--- src/rtl/stepper_move_arbiter_if.sv ---
// Requester/motor-side bundle of the stepper move arbiter: move requests in,
// grant/completion handshake, position and coil phases out.
interface stepper_move_arbiter_if #(
   parameter int CNT_W = 16,
   parameter int POS_W = 16
);
   logic             EN;
   logic [2:0]       req;
   logic [2:0]       dir;
   logic [CNT_W-1:0] steps_qr;
   logic [CNT_W-1:0] steps_geo;
   logic [CNT_W-1:0] steps_gps;
   logic [2:0]       gnt;
   logic [2:0]       done;
   logic             busy;
   logic [POS_W-1:0] pos;
   logic [3:0]       M_OUT;

   modport master (
      output EN, req, dir, steps_qr, steps_geo, steps_gps,
      input  gnt, done, busy, pos, M_OUT
   );

   modport slave (
      input  EN, req, dir, steps_qr, steps_geo, steps_gps,
      output gnt, done, busy, pos, M_OUT
   );
endinterface

--- src/rtl/stepper_move_arbiter.sv ---
// Round-robin arbiter sharing one full-step phase driver between the QR,
// heading and latitude move requesters; paces steps and tracks position.
module stepper_move_arbiter #(
   parameter int STEP_DIV = 1000,
   parameter int CNT_W    = 16,
   parameter int POS_W    = 16,
   parameter int SETTLE   = 100
) (
   input logic                 CLK,
   input logic                 RST,
   stepper_move_arbiter_if.slave bus
);
   localparam int TMR_W = $clog2(STEP_DIV);
   localparam int SET_W = (SETTLE > 1) ? $clog2(SETTLE) : 1;

   typedef enum logic [1:0] {S_IDLE, S_RUN, S_ZERO, S_SETTLE} state_t;

   state_t           state_q, state_n;
   logic [2:0]       gnt_q, gnt_n, done_q, done_n;
   logic             busy_q, busy_n, dir_q, dir_n;
   logic [1:0]       ptr_q, ptr_n, win_idx;
   logic             win_vld;
   logic [POS_W-1:0] pos_q, pos_n;
   logic [3:0]       phase_q, phase_n;
   logic [CNT_W-1:0] rem_q, rem_n, steps_sel;
   logic [TMR_W-1:0] tmr_q, tmr_n;
   logic [SET_W-1:0] cnt_q, cnt_n;

   function automatic logic [1:0] rr_idx(input logic [1:0] p, input int i);
      int k;
      k = int'(p) + i;
      if (k >= 3) k = k - 3;
      return k[1:0];
   endfunction

   // From an unenergised (0000) or illegal pattern the reverse direction
   // enters at the top of the sequence; illegal patterns de-energise.
   function automatic logic [3:0] nxt_phase(input logic [3:0] ph, input logic fwd);
      case (ph)
         4'b0000: return fwd ? 4'b0001 : 4'b1000;
         4'b0001: return fwd ? 4'b0010 : 4'b1000;
         4'b0010: return fwd ? 4'b0100 : 4'b0001;
         4'b0100: return fwd ? 4'b1000 : 4'b0010;
         4'b1000: return fwd ? 4'b0001 : 4'b0100;
         default: return 4'b0000;
      endcase
   endfunction

   // Search starts one past the last winner, so a requester that stays
   // asserted falls behind everyone else still waiting.
   always_comb begin
      win_vld = 1'b0;
      win_idx = ptr_q;
      for (int i = 1; i <= 3; i++) begin
         if (!win_vld && bus.req[rr_idx(ptr_q, i)]) begin
            win_vld = 1'b1;
            win_idx = rr_idx(ptr_q, i);
         end
      end
   end

   always_comb begin
      case (win_idx)
         2'd0:    steps_sel = bus.steps_qr;
         2'd1:    steps_sel = bus.steps_geo;
         default: steps_sel = bus.steps_gps;
      endcase
   end

   always_comb begin
      state_n = state_q;
      gnt_n   = gnt_q;
      done_n  = done_q;
      ptr_n   = ptr_q;
      dir_n   = dir_q;
      pos_n   = pos_q;
      phase_n = phase_q;
      rem_n   = rem_q;
      tmr_n   = tmr_q;
      cnt_n   = cnt_q;
      case (state_q)
         S_IDLE: begin
            if (bus.EN && win_vld) begin
               gnt_n   = 3'b001 << win_idx;
               ptr_n   = win_idx;
               dir_n   = bus.dir[win_idx];
               rem_n   = steps_sel;
               tmr_n   = TMR_W'(STEP_DIV - 1);
               state_n = (steps_sel == '0) ? S_ZERO : S_RUN;
            end
         end
         S_RUN, S_ZERO: begin
            // done is held for exactly one cycle, paused or not
            if (|done_q) begin
               done_n  = 3'b000;
               gnt_n   = 3'b000;
               cnt_n   = SET_W'(SETTLE - 1);
               state_n = S_SETTLE;
            end else if (state_q == S_ZERO) begin
               done_n = gnt_q;
            end else if (bus.EN) begin
               if (tmr_q != '0) begin
                  tmr_n = tmr_q - 1'b1;
               end else begin
                  phase_n = nxt_phase(phase_q, dir_q);
                  rem_n   = rem_q - 1'b1;
                  pos_n   = dir_q ? pos_q + 1'b1 : pos_q - 1'b1;
                  tmr_n   = TMR_W'(STEP_DIV - 1);
                  if (rem_q == CNT_W'(1)) done_n = gnt_q;
               end
            end
         end
         S_SETTLE: begin
            if (cnt_q == '0) state_n = S_IDLE;
            else             cnt_n   = cnt_q - 1'b1;
         end
         default: state_n = S_IDLE;
      endcase
   end

   assign busy_n = (state_n != S_IDLE);

   always_ff @(posedge CLK or posedge RST) begin
      if (RST) begin
         state_q <= S_IDLE;
         gnt_q   <= '0;
         done_q  <= '0;
         busy_q  <= 1'b0;
         ptr_q   <= 2'd2;
         dir_q   <= 1'b0;
         pos_q   <= '0;
         phase_q <= '0;
         rem_q   <= '0;
         tmr_q   <= '0;
         cnt_q   <= '0;
      end else begin
         state_q <= state_n;
         gnt_q   <= gnt_n;
         done_q  <= done_n;
         busy_q  <= busy_n;
         ptr_q   <= ptr_n;
         dir_q   <= dir_n;
         pos_q   <= pos_n;
         phase_q <= phase_n;
         rem_q   <= rem_n;
         tmr_q   <= tmr_n;
         cnt_q   <= cnt_n;
      end
   end

   // Coils released whenever the motor is disabled; phase_q keeps the position.
   assign bus.M_OUT = bus.EN ? phase_q : 4'b0000;
   assign bus.gnt   = gnt_q;
   assign bus.done  = done_q;
   assign bus.busy  = busy_q;
   assign bus.pos   = pos_q;
endmodule

--- src/flat_wrapper.sv ---
// flat-port wrapper written by rule: the top's interface ports become plain ports
module stepper_move_arbiter_flat 
#(
   parameter int STEP_DIV = 1000,
   parameter int CNT_W    = 16,
   parameter int POS_W    = 16,
   parameter int SETTLE   = 100
)
  (CLK, RST, bus_EN, bus_req, bus_dir, bus_steps_qr, bus_steps_geo, bus_steps_gps, bus_gnt, bus_done, bus_busy, bus_pos, bus_M_OUT);
  stepper_move_arbiter_if #(.CNT_W(CNT_W), .POS_W(POS_W)) bus_i ();
  input logic CLK;
  input logic RST;
  input wire logic [$bits(bus_i.EN)-1:0] bus_EN;
  input wire logic [$bits(bus_i.req)-1:0] bus_req;
  input wire logic [$bits(bus_i.dir)-1:0] bus_dir;
  input wire logic [$bits(bus_i.steps_qr)-1:0] bus_steps_qr;
  input wire logic [$bits(bus_i.steps_geo)-1:0] bus_steps_geo;
  input wire logic [$bits(bus_i.steps_gps)-1:0] bus_steps_gps;
  output wire logic [$bits(bus_i.gnt)-1:0] bus_gnt;
  output wire logic [$bits(bus_i.done)-1:0] bus_done;
  output wire logic [$bits(bus_i.busy)-1:0] bus_busy;
  output wire logic [$bits(bus_i.pos)-1:0] bus_pos;
  output wire logic [$bits(bus_i.M_OUT)-1:0] bus_M_OUT;
  assign bus_i.EN = bus_EN;
  assign bus_i.req = bus_req;
  assign bus_i.dir = bus_dir;
  assign bus_i.steps_qr = bus_steps_qr;
  assign bus_i.steps_geo = bus_steps_geo;
  assign bus_i.steps_gps = bus_steps_gps;
  assign bus_gnt = bus_i.gnt;
  assign bus_done = bus_i.done;
  assign bus_busy = bus_i.busy;
  assign bus_pos = bus_i.pos;
  assign bus_M_OUT = bus_i.M_OUT;
  stepper_move_arbiter #(.STEP_DIV(STEP_DIV), .CNT_W(CNT_W), .POS_W(POS_W), .SETTLE(SETTLE)) u_core (.CLK(CLK), .RST(RST), .bus(bus_i));
endmodule
--- config.mk ---
export PLATFORM = ihp-sg13g2
export DESIGN_NAME = stepper_move_arbiter_flat
export DESIGN_NICKNAME = d
export VERILOG_FILES = /design/src/rtl/stepper_move_arbiter_if.sv /design/src/rtl/stepper_move_arbiter.sv /design/src/flat_wrapper.sv
export SDC_FILE = /design/constraint.sdc
export NUM_CORES = 1
export LEC_CHECK = 0
export BUFFER_PORTS_ARGS = -buffer_cell sg13g2_buf_2
export CAP_MARGIN = 40
export CORE_ASPECT_RATIO = 1.2
export CORE_UTILIZATION = 40
export CTS_CLUSTER_DIAMETER = 30
export DETAILED_ROUTE_END_ITERATION = 16
export GPL_ROUTABILITY_DRIVEN = 0
export REMOVE_ABC_BUFFERS = 1
export SLEW_MARGIN = 20
export SYNTH_ARGS = -nofsm -noshare
export SYNTH_HDL_FRONTEND = slang
export SYNTH_SLANG_ARGS = --single-unit
--- constraint.sdc ---
create_clock -name CLK -period 2 [get_ports CLK]
set_input_delay 0.1 -clock CLK [delete_from_list [all_inputs] [get_ports CLK]]
set_output_delay 0.1 -clock CLK [all_outputs]
set_load 0.1 [all_outputs]
Word-level counts from Yosys, hierarchy flattened
Index checks and enable logic that the tools add are counted. Widths: inputs -> output; s select.

Bits in registers: 65. Bits of input ports: 57. Output and inout bits: 27. Word-level logic and storage cells: 129.

Add/sub/neg operators: 11. Order comparisons: 7. Eq/ne operators: 17. Shift operators: 1. Muxes and demuxes: 54. Bitwise gates (word level): 3. Reduce and logical (&&, ||, !) cells: 25.

Operators with widths (number): $mux 16 (6); $pmux 16 s2 (2); $mux 10 (5); $sub 16x1->16 const B (2); $mux 3 (9); $mux 2 (10); $pmux 10 s2 (1); $pmux 4 s5 (1); $add 16x1->16 const B (1); $eq 16x1->1 const B (1); $logic_not 16->1 (1); $mux 4 (4); $mux 7 (2); $pmux 7 s2 (1); $lt 2x3->1 const B (4); $ne 2x2->1 const B (5); $reduce_and 5->1 (2); $reduce_bool 10->1 (1); $sub 10x1->10 const B (1); $ge 3x2->1 const B (3); $bmux 1 s2 (4); $logic_not 7->1 (1); $mux 1 (7); $sub 7x1->7 const B (1); 28 further kinds (43).

Longest topological paths before layout
Gate-level depths: netlist (run 1).

Depth in word-level cells: 19. Mapped depth: 10. Depth with buffers taken out: 7.

Worst setup path before layout (run 1)
Ideal clock, no wire load.

Path kind: register to register. Start point: register u_core.pos_q[1], in the netlist u_core.bus.pos[1]. End point: register u_core.pos_q[15], in the netlist u_core.bus.pos[15]. Library setup time: 0.136 ns. Data arrival time: 1.571 ns. Required time: 1.864 ns. Setup slack: 0.292 ns. Stages on the path, launching flop included: 9. Path buffers: 1. Clock period less this slack: 1.708 ns. Path through: dfrbpq_1 > buf_4 > or3_1 > or4_1 > nor4_1 > nor2b_1 > a22oi_1 > nor2_1 > xor2_1.

Cells in the longest elaborated chain, start to end: 2. Elaborated cells on any way between the ends: 3. Classes of those cells: add/sub: 2; mux: 1.

Ends and longest elaborated chain: from (decl) (line stepper_move_arbiter.sv:23) `logic [POS_W-1:0] pos_q, pos_n;`; from (signal assigned) (line stepper_move_arbiter.sv:143) `pos_q <= pos_n;`; $sub 16x1->16 or $add 16x1->16 (tied branches) (line stepper_move_arbiter.sv:107) `pos_n = dir_q ? pos_q + 1'b1 : pos_q - 1'b1;`; $mux 16 (*) (line stepper_move_arbiter.sv:107).

Every way passes the cells marked *; elsewhere a longest branch is shown, timed or not. A chain may end at the register's enable or synchronous reset.

Final worst setup path (run 1)
Start point: register u_core.ptr_q[0]. End point: register u_core.rem_q[7].

Cells in the longest elaborated chain, start to end: 16. Elaborated cells on any way between the ends: 36. Classes of those cells: add/sub: 6; order compare: 3; eq/ne: 2; mux: 18; reduce/logical: 7.

Ends and longest elaborated chain: from (decl) (line stepper_move_arbiter.sv:21) `logic [1:0] ptr_q, ptr_n, win_idx;`; from (signal assigned) (line stepper_move_arbiter.sv:141) `ptr_q <= ptr_n;`; $add 2x1->3 (line stepper_move_arbiter.sv:31) `k = int'(p) + i;`; $ge 3x2->1 or $sub 2x2->2 (tied branches) (line stepper_move_arbiter.sv:32) `if (k >= 3) k = k - 3;`; $mux 2 (line stepper_move_arbiter.sv:32); $bmux 1 s2 (line stepper_move_arbiter.sv:55) `if (!win_vld && bus.req[rr_idx(ptr_q, i)]) begin`; $mux 1 (not written as such) (line stepper_move_arbiter.sv:55); $mux 1 (line stepper_move_arbiter.sv:55); $logic_not 1->1 (line stepper_move_arbiter.sv:55); $logic_and 1x1->1 (line stepper_move_arbiter.sv:55); $mux 1 (line stepper_move_arbiter.sv:55); $logic_not 1->1 (line stepper_move_arbiter.sv:55); $logic_and 1x1->1 (line stepper_move_arbiter.sv:55); $mux 2 (line stepper_move_arbiter.sv:55); $eq 2x1->1 or $logic_not 2->1 (tied branches) (line stepper_move_arbiter.sv:63) `case (win_idx)`; $pmux 16 s2 (line stepper_move_arbiter.sv:63); $mux 16 (line stepper_move_arbiter.sv:83) `if (bus.EN && win_vld) begin`; $pmux 16 s2 (line stepper_move_arbiter.sv:81) `case (state_q)`; to (signal assigned) (line stepper_move_arbiter.sv:145) `rem_q <= rem_n;`; to (decl) (line stepper_move_arbiter.sv:25) `logic [CNT_W-1:0] rem_q, rem_n, steps_sel;`.

Parallel ways exist; a longest one is shown, timed or not. The select of a mux whose other input is x is not followed.

==> results.ini, run 1 <==
[run_status]
status=finished with violations
violations=fanout limit

[cts]
cts_root_buf=buf_8
h-tree-depth=4
cts_resized=0
cts_setup_buffers=0
clkLatencyLatePin_ps=290
cts_hold_buf=0
clk_pin_slew_ps=30
numCtsBuffers=17
cts_tree=built
cts_sinks=65
clk_path_buf_depth=2

[yosys]
netlist_area_um2=7870
synthCells=532
yosysSeqAreaShare_pct=40.5
synth_cell_type_count=34
synth_flop_cell=dfrbpq_1
postSynthAreaPerCell_um2=14.8
yosys_register_bits=65
yosys_warnings=1

[worst_setup_path]
cp-end-kind=register
r2r-start=u_core.ptr_q[0]
crit_top_cell=mux2_1
worstPathRequired_ps=2160
crit_path_max_incr_delay_ps=370
path_buf_inv=1
cp-startpoint=u_core.ptr_q[0]
crit_family=simple AND/OR/NAND/NOR gates
cp_data_arrival_time_ps=1790
crit_chain=buf_1 -> and2_1 -> a21o_1 -> nor2_1 -> mux2_1 -> mux2_1 -> o21ai_1 -> a22oi_1
critPathMaxFanout=7
worst_path_max_delay_cell=nor2_1
path_class=register to register
cp-start-kind=register

[global_routing]
grt_pass1_vias=4201
grt_max_degree=17
grt.metal3_usage_pct=12.0
grt_use_metal4_pct=0.160
grt.busiest_layer=Metal2
antenna_found_initial=0
grt-ovfl-total=0
gr-usage-all-layers_pct=7.50
metal2_usage_pct=18.5
grt_pass1_wl_um=26600

[floorplan]
rows=40
dieArea_um2=30800
start_util_pct=40.8
tap_cells=0
core_area_um2=19300
pin_count=84
die_h_um=189
die_x_um=163

[route]
final_antenna_net_count=0
dr.first_iter.drc_count=274
routed_wl_um=16800
viasPerCell=6.48
wl_per_cell_um=25.8
dr.pass1.iters=4
drcViolationCount=0
vias=4205

[layout]
final_common_cell=buf_2
stdcell_count=649
final_util_pct=48.4
fin_nets=693
syn_to_final_growth_pct=18.8
drive_gt1_share_pct=16.5
antenna_cells=0
final_cell_mix=buf_2, dfrbpq_1, o21ai_1

[place]
dp_cells=617
place_hpwl_um=13400
io_buffers=83

[sta]
whs_ps=124
setup_viol_count_final=0
report.final.slew_viol_count=0
hold_viol_final=0
worstMarginPinSlew_ps=459
rsz0062_at_grt=no
fin_crit_ps=1640
fin_skew_ps=5.72
drv_fanout=1
finalCritPeriodShare_pct=81.8
fmax_mhz=611
maxSlewHeadroom_pct=81.7

[worst_hold_path]
min_path_type=input pin to register
worstHoldStart=bus_dir[1]

[power_and_ir_drop]
pwr-share-seq_pct=44.9
p_sw_mw=1.50
cellPowerDensity_nw_per_um2=581
leakage_nw=675
clock_power_share_pct=31.3
internal_power_mw=3.94
p_sw_share_pct=27.6
vdd_drop_max_mv=13.7
power_frac_comb_pct=23.7

[flow_run]
maxCapViolCount=0

-- registers in the layout, summed over array words and instances, names as in the netlist --
signal / flops
u_core.rem_q: 16
u_core.bus.done: 3
u_core.bus.busy: 1
u_core.dir_q: 1
u_core.tmr_q: 10
u_core.ptr_q: 2
u_core.state_q: 2
u_core.phase_q: 4
u_core.bus.pos: 16
u_core.bus.gnt: 3
u_core.cnt_q: 7
-- layout make-up --
class | count | area, µm²
fill | 1138 | 9950
multi-input combinational | 390 | 4070
sequential | 65 | 3180
timing repair buffer | 126 | 1070
clock buffer | 17 | 749
inverter | 36 | 196
clock inverter | 15 | 81.6
-- per-layer routing --
layer   routed length, µm  part of all wire (%)  vias up
Metal3               7720                    46       99
Metal1                  -                     -     2148
Metal4                610                   3.6        2
Metal5                 22                  0.13        -
Metal2               8430                    50     1956
-- cell usage after synthesis (all sizes together), types with 7 or more instances --
cell    number  share of area (%)
and3        12                1.9
nor2b        9                1.0
nor2        39                3.6
o21ai       57                6.6
nand3       12                1.4
or2         11                1.3
or4          7                1.3
a22oi       20                2.8
a21oi       37                4.3
nor4        14                2.2
nand2b      14                1.6
buf         41                5.3
mux2        20                4.6
nand4       10                1.4
inv         36                2.5
nor3        17                2.1
dfrbpq      65                 40
a221oi      13                2.4
a21o        17                2.7
xor2        14                2.6
nand2       37                3.5
and2        13                1.5
-- cell families (layout without fill, tap and decap cells) --
kind of cell,after synthesis,after routing,share of synthesized area (%)
xor gates and xnor gates,20,20,3.69
AOI/OAI and AO/OA,144,144,18.8
and+or+nand+nor,206,206,24.7
DFF,65,65,40.5
buffers and inverters,77,194,7.77
muxes,20,20,4.61
-- final timing paths --
kind	to	slack (ps)	cells after the start
max	u_core.rem_q[7]	360	8
min	u_core.dir_q	120	4
max reg2reg	u_core.rem_q[7]	360	8
min reg2reg	u_core.bus.pos[15]	270	1
max in group asynchronous	u_core.rem_q[5]	1300	4
min in group asynchronous	u_core.bus.pos[2]	150	2
-- worst register-to-register path, delay by kind of cell (launching register included) --
family                 cells  stage delay [ps]
multiplexers               2              380
flip-flops                 1              210
AO/OA/AOI/OAI              3              320
buffers and inverters      1              110
AND/OR/NAND/NOR            2              470
-- power by group through the flow --
stage               Clock, mW  Sequential (mW)  Combinational (mW)
floorplan                   0             2.57               0.774
global placement            0             2.45                1.25
detailed placement          0             2.46                1.28
CTS                      1.73             2.44                1.29
global route             1.79             2.48                1.42
finish                   1.70             2.44                1.29
-- metrics by stage --
stage	setup WS, ps	TNS [ps]	cell area [µm²]	power, mW
after floorplan	-106	-392	7450	3.35
after global placement	436	0	8520	3.70
after detailed placement	398	0	8520	3.74
after CTS	369	0	9350	5.46
after global routing	182	0	9350	5.69
final	365	0	9350	5.44
No activity file was read; power rests on OpenSTA's default activity.
==> run 2, diff against run 1 <==
clock period = 1.5 ns   (was 2 ns; I/O delays follow)
==> run 2 against run 1 <==
  * The flow still finishes with violations (fanout limit)
  * Cell count increased by 5.9%
  * Clock power is 34% higher
  * Critical path depth unchanged
  * Combinational power up 47%
  * Core utilization grew 1.9 points
  * Via count grew 2.9%
  * Sequential share of layout area shrank 1.2 points
  * Sequential power grew 33%
  * Highest routed layer is now Metal4
  * Final area rose by 3.9%
  * Global-route usage grew 0.24 points
  * Power increased by 37%
  * Critical path type unchanged
  * Register-to-register slack got worse by 300 ps
==> results.ini, run 2 (synthesized netlist as in run 1, its figures left out) <==
[layout]
drive_gt1_share_pct=18.0  ; +1.6 points
final_util_pct=50.3  ; +1.9 points
fill_cells=1145  ; +0.62%
antenna_cells=0  ; unchanged
fin_nets=731  ; +5.5%
syn_to_final_growth_pct=23.4
final_common_cell=buf_2
multi_input_area_um2=4110  ; +0.89%
regArea_um2=3190  ; +0.11%
final_cell_mix=buf_2, buf_1, dfrbpq_1

[power_and_ir_drop]
vdd_drop_max_mv=10.6  ; -23%
leakage_nw=654  ; -3.1%
power_mw=7.43  ; +37%
cellPowerDensity_nw_per_um2=765  ; +31%

[sta]
fin_skew_ps=9.50  ; +3.78 ps
fmax_mhz=695  ; +14%
final_critical_path_setup_slack_ps=61.9  ; -303 ps
report.final.slew_viol_count=0  ; unchanged
rsz0062_at_grt=yes
fin_crit_ps=1440  ; -197 ps
maxSlewHeadroom_pct=86.7  ; +5.0 points
setup_viol_count_final=0  ; unchanged
drv_fanout=1  ; unchanged
hold_viol_final=0  ; unchanged
worstMarginPinSlew_ps=333  ; -126 ps
finalCritPeriodShare_pct=95.9  ; +14 points

[route]
dr.pass1.iters=4  ; unchanged
final_antenna_net_count=0  ; unchanged
dr.first_iter.drc_count=226  ; -18%
routed.top_layer=Metal4
wl_per_cell_um=25.4  ; -1.7%
wl_metal3_um=7930  ; +2.7%
viasPerCell=6.30  ; -2.8%
vias=4328  ; +2.9%
drcViolationCount=0  ; unchanged
metal4_length_um=584  ; -4.3%
routed_wl_um=17500  ; +4.0%
routedLengthmetal2_um=8940  ; +6.1%

[cts]
clk_pin_slew_ps=30  ; about the same
cts_hold_buf=0  ; unchanged
clkLatencyLatePin_ps=300  ; about the same
cts_sinks=65  ; unchanged
h-tree-depth=4  ; unchanged
clk_path_buf_depth=2  ; unchanged
numCtsBuffers=17  ; unchanged
cts_tree=built
cts_root_buf=buf_8

[worst_setup_path]
cp-end-kind=register
r2r-end=u_core.state_q[1]
critPathMaxFanout=8  ; +1
crit_chain=nand2b_2 -> and2_1 -> a22oi_1 -> buf_2 -> a221oi_1 -> nand4_1 -> nor3_1 -> a21o_1
crit_path_max_incr_delay_ps=210  ; -160 ps
rrSetupSlack_ps=60  ; -300 ps
worstPathRequired_ps=1680  ; -480 ps
reg2reg_depth=8  ; unchanged
r2r-start=u_core.ptr_q[0]
worst_path_max_delay_cell=dfrbpq_2
cp-start-kind=register
cp_data_arrival_time_ps=1620  ; -170 ps
path_class=register to register

[global_routing]
antenna_found_initial=0  ; unchanged
grt_pass1_wl_um=27600  ; +3.5%
gr-usage-all-layers_pct=7.74  ; +0.24 points
grt_max_degree=17  ; unchanged
grt-ovfl-total=0  ; unchanged
grt_pass1_vias=4357  ; +3.7%

[floorplan]
die_h_um=189  ; unchanged
rows=40  ; unchanged
die_x_um=163  ; unchanged
pin_count=84  ; unchanged
start_util_pct=40.8  ; unchanged
tap_cells=0  ; unchanged
core_area_um2=19300  ; unchanged
dieArea_um2=30800  ; unchanged

[flow_run]
maxCapViolCount=0  ; unchanged

[run_status]
violations=fanout limit
status=finished with violations

[place]
pre_cts_ws_ps=-34.3  ; -432 ps
place_hpwl_um=13800  ; +2.8%
io_buffers=83  ; unchanged

[worst_hold_path]
min_path_type=input pin to async pin

==> run 2: cell count changes in the layout (fill, tap and decap cells not counted) <==
cell	previous run	this run
and2_1	13	12
buf_2	84	89
dfrbpq_1	65	63
nor4_2	2	4
nor4_1	12	10
dfrbpq_2	0	2
and2_2	0	1
buf_8	1	2
a21o_2	0	1
nand2b_2	0	2
nand2b_1	14	12
buf_1	42	71
a21o_1	17	16
buf_4	0	3
==> run 2: metal layers <==
metal,global-route usage [%],vias up
Metal4,0.261,0
Metal3,12.5,116
Metal5,0,-
Metal2,18.9,1986
Metal1,-,2226
==> run 2: worst max path at each step <==
| stage | start | endpoint | slack, ps | depth (start not counted) |
|---|---|---|---|---|
| after global routing | u_core.ptr_q[0] | u_core.state_q[1] | -10 | 8 |
| after floorplan | u_core.bus.done[0] | u_core.bus.pos[7] | -610 | 6 |
| after detailed placement | u_core.ptr_q[0] | u_core.state_q[0] | -30 | 8 |
| final | u_core.ptr_q[0] | u_core.state_q[1] | 60 | 8 |
| after CTS | u_core.ptr_q[0] | u_core.state_q[1] | 1 | 8 |
| after global placement | u_core.ptr_q[0] | u_core.state_q[0] | 20 | 8 |
==> run 2: through the flow <==
stage	hold WS (ps)	cell area, µm²	std cells	setup TNS [ps]
3_3_place_gp	266	8750	645	0
4_1_cts	121	9590	678	0
6_report	116	9710	687	0
2_1_floorplan	232	7450	491	-12730
3_5_place_dp	273	8750	645	-48.1
5_1_grt	120	9710	687	-10.8
==> run 2: what timing repair did <==
action	CTS	global route
resized for setup	0	12
setup buffers	1	9
pin swaps	2	11
endpoints found under the setup margin	2	12
==> run 2: critical path, delay by kind of cell, from the launching register on <==
| family | cells | cell delay, ps |
|---|---|---|
| AOI/OAI and AO/OA | 3 | 430 |
| buffers and inverters | 1 | 140 |
| DFF | 1 | 210 |
| and+or+nand+nor | 4 | 540 |
==> run 2: layout make-up <==
type                       instances  share of cell area [%]
multi-input combinational        390                    42.3
timing repair buffer             164                    14.3
inverter                          36                    2.02
clock buffer                      17                    7.71
clock inverter                    15                   0.840
sequential                        65                    32.8
==> run 2: power breakdown <==
part | switching (mW) | internal (mW) | total, mW
logic | 1.12 | 0.780 | 1.90
clock network | 0.656 | 1.62 | 2.28
registers | 0.290 | 2.96 | 3.25
total | 2.06 | 5.36 | 7.43
==> run 3, diff against run 2 <==
CORE_MARGIN = 20   (was unset)
SLEW_MARGIN = 10   (was 20)
==> run 3 against run 2 <==
  * The run still ends with fanout limit unresolved
  * Global-route usage shrank 0.30 points
  * Combinational power is essentially flat
  * Sequential power is essentially flat
  * Setup slack gained 20 ps
  * Via count grew 0.37%
  * Critical path type unchanged
  * Critical endpoint unchanged
==> results.ini, run 3 (synthesized netlist as in run 1, its figures left out) <==
[power_and_ir_drop]
p_sw_share_pct=27.8  ; +0.081 points
internal_power_mw=5.36  ; -0.17%
leakage_nw=627  ; -4.2%
vdd_drop_max_mv=14.8  ; +39%
pwr-share-seq_pct=43.6  ; -0.2 points
cellPowerDensity_nw_per_um2=767  ; +0.29%
clock_power_share_pct=30.9  ; +0.2 points
p_sw_mw=2.07  ; +0.23%
power_frac_comb_pct=25.4  ; about the same

[cts]
cts_root_buf=buf_8
cts_hold_buf=0  ; unchanged
clkLatencyLatePin_ps=300  ; about the same
clk_pin_slew_ps=30  ; about the same
cts_tree=built
clk_path_buf_depth=2  ; unchanged
numCtsBuffers=17  ; unchanged
cts_sinks=65  ; unchanged
h-tree-depth=4  ; unchanged

[layout]
regArea_um2=3190  ; unchanged
syn_to_final_growth_pct=23.0
antenna_cells=0  ; unchanged
stdcell_count=683  ; -0.58%
multi_input_area_um2=4100  ; -0.35%
drive_gt1_share_pct=18.7  ; +0.69 points
final_common_cell=buf_2
fin_nets=727  ; -0.55%
final_cell_mix=buf_2, dfrbpq_1, buf_1
fill_cells=1116  ; -2.5%

[sta]
setup_viol_count_final=0  ; unchanged
fin_crit_ps=1420  ; -19.7 ps
finalCritPeriodShare_pct=94.6  ; -1.3 points
fin_skew_ps=6.58  ; -2.92 ps
report.final.slew_viol_count=0  ; unchanged
hold_viol_final=0  ; unchanged
maxSlewHeadroom_pct=86.1  ; -0.64 points
worstMarginPinSlew_ps=349  ; +16.0 ps
fin_tns_setup_ps=0  ; unchanged
fmax_mhz=705  ; +1.4%
drv_fanout=1  ; unchanged

[global_routing]
gr-usage-all-layers_pct=7.44  ; -0.30 points
antenna_found_initial=0  ; unchanged
grt_pass1_vias=4295  ; -1.4%
grt_max_degree=17  ; unchanged
grt_pass1_wl_um=27500  ; -0.24%
grt-ovfl-total=0  ; unchanged

[floorplan]
start_util_pct=41.8  ; +1.0 points
dieArea_um2=32500  ; +5.8%
rows=39  ; -2.5%
tap_cells=0  ; unchanged
die_h_um=194  ; +2.7%
pin_count=84  ; unchanged
core_area_um2=18800  ; -2.5%
die_x_um=168  ; +3.1%

[worst_hold_path]
min_path_type=input pin to register
worstHoldStart=bus_dir[1]

[worst_setup_path]
cp_data_arrival_time_ps=1600  ; -20 ps
worst_path_max_delay_cell=nand4_1
cp-startpoint=u_core.ptr_q[0]
cp-start-kind=register
rrSetupSlack_ps=80  ; +20 ps
critPathMaxFanout=8  ; unchanged
worstPathRequired_ps=1680  ; about the same
cp-end-kind=register
crit_path_max_incr_delay_ps=200  ; about the same
r2r-start=u_core.ptr_q[0]
crit_chain=nand2b_2 -> a21o_2 -> buf_2 -> and3_1 -> a221oi_1 -> nand4_1 -> nor3_1 -> a21o_1
path_buf_inv=1  ; unchanged
crit_family=simple AND/OR/NAND/NOR gates
path_class=register to register

[run_status]
violations=fanout limit
status=finished with violations

[route]
viasPerCell=6.36  ; +0.96%
routed_wl_um=17600  ; +0.98%
drcViolationCount=0  ; unchanged
wl_per_cell_um=25.8  ; +1.6%
dr.first_iter.drc_count=326  ; +44%
dr.pass1.iters=4  ; unchanged
final_antenna_net_count=0  ; unchanged
vias=4344  ; +0.37%

[place]
place_hpwl_um=13800  ; -0.30%
dp_cells=642  ; -0.47%
io_buffers=83  ; unchanged

[flow_run]
maxCapViolCount=0  ; unchanged

## run 3: worst paths after layout
check / cells after the start / endpoint
worst max-delay path: 8 / u_core.state_q[1]
worst min-delay path: 4 / u_core.dir_q
worst max register to register: 8 / u_core.state_q[1]
worst min register to register: 1 / u_core.bus.pos[15]
max in group asynchronous: 4 / u_core.ptr_q[1]
min in group asynchronous: 3 / u_core.bus.pos[1]
## run 3: final cells by class
type                       instances  area share, %
multi-input combinational        390           42.3
sequential                        65           32.9
timing repair buffer             160           14.2
clock buffer                      17           7.74
inverter                          36           2.02
clock inverter                    15          0.843
## run 3: through the flow
step	power (mW)	cell area, µm²	hold slack (ps)	utilization [%]	setup WS, ps
global placement	5.03	8740	269	46.4	77.4
detailed placement	5.08	8740	272	46.4	41.4
floorplan	4.46	7450	232	-	-606
CTS	7.39	9570	93.3	50.9	15.5
global route	7.77	9680	109	51.4	-13.5
finish	7.42	9680	95.7	51.4	81.6
## run 3: per-layer routing
metal	global-route usage [%]	wire length [µm]	share of wire (%)	vias up
Metal1	-	-	-	2221
Metal2	18.2	8610	49	1995
Metal3	12.1	8230	47	128
Metal4	0.186	783	4.4	0
Metal5	0	0	0	-
## run 3: what timing repair did
item / CTS / global route
endpoints found under the hold margin: 0 / 0
endpoints found under the setup margin: 0 / 9
setup buffers: 0 / 9
resized for setup: 0 / 12
## run 3: power by group through the flow
stage                     registers, mW  logic [mW]  clock network (mW)
after floorplan                    3.43        1.03                   0
after global placement             3.25        1.78                   0
after detailed placement           3.25        1.82                   0
after CTS                          3.24        1.83                2.32
after global routing               3.29        2.07                2.41
final                              3.24        1.89                2.30
## run 3: worst register-to-register path, stage by stage, from the launching register on
cell	delay (ps)
dfrbpq_2	190
nand2b_2	130
a21o_2	180
buf_2	120
and3_1	100
a221oi_1	120
nand4_1	200
nor3_1	140
a21o_1	120
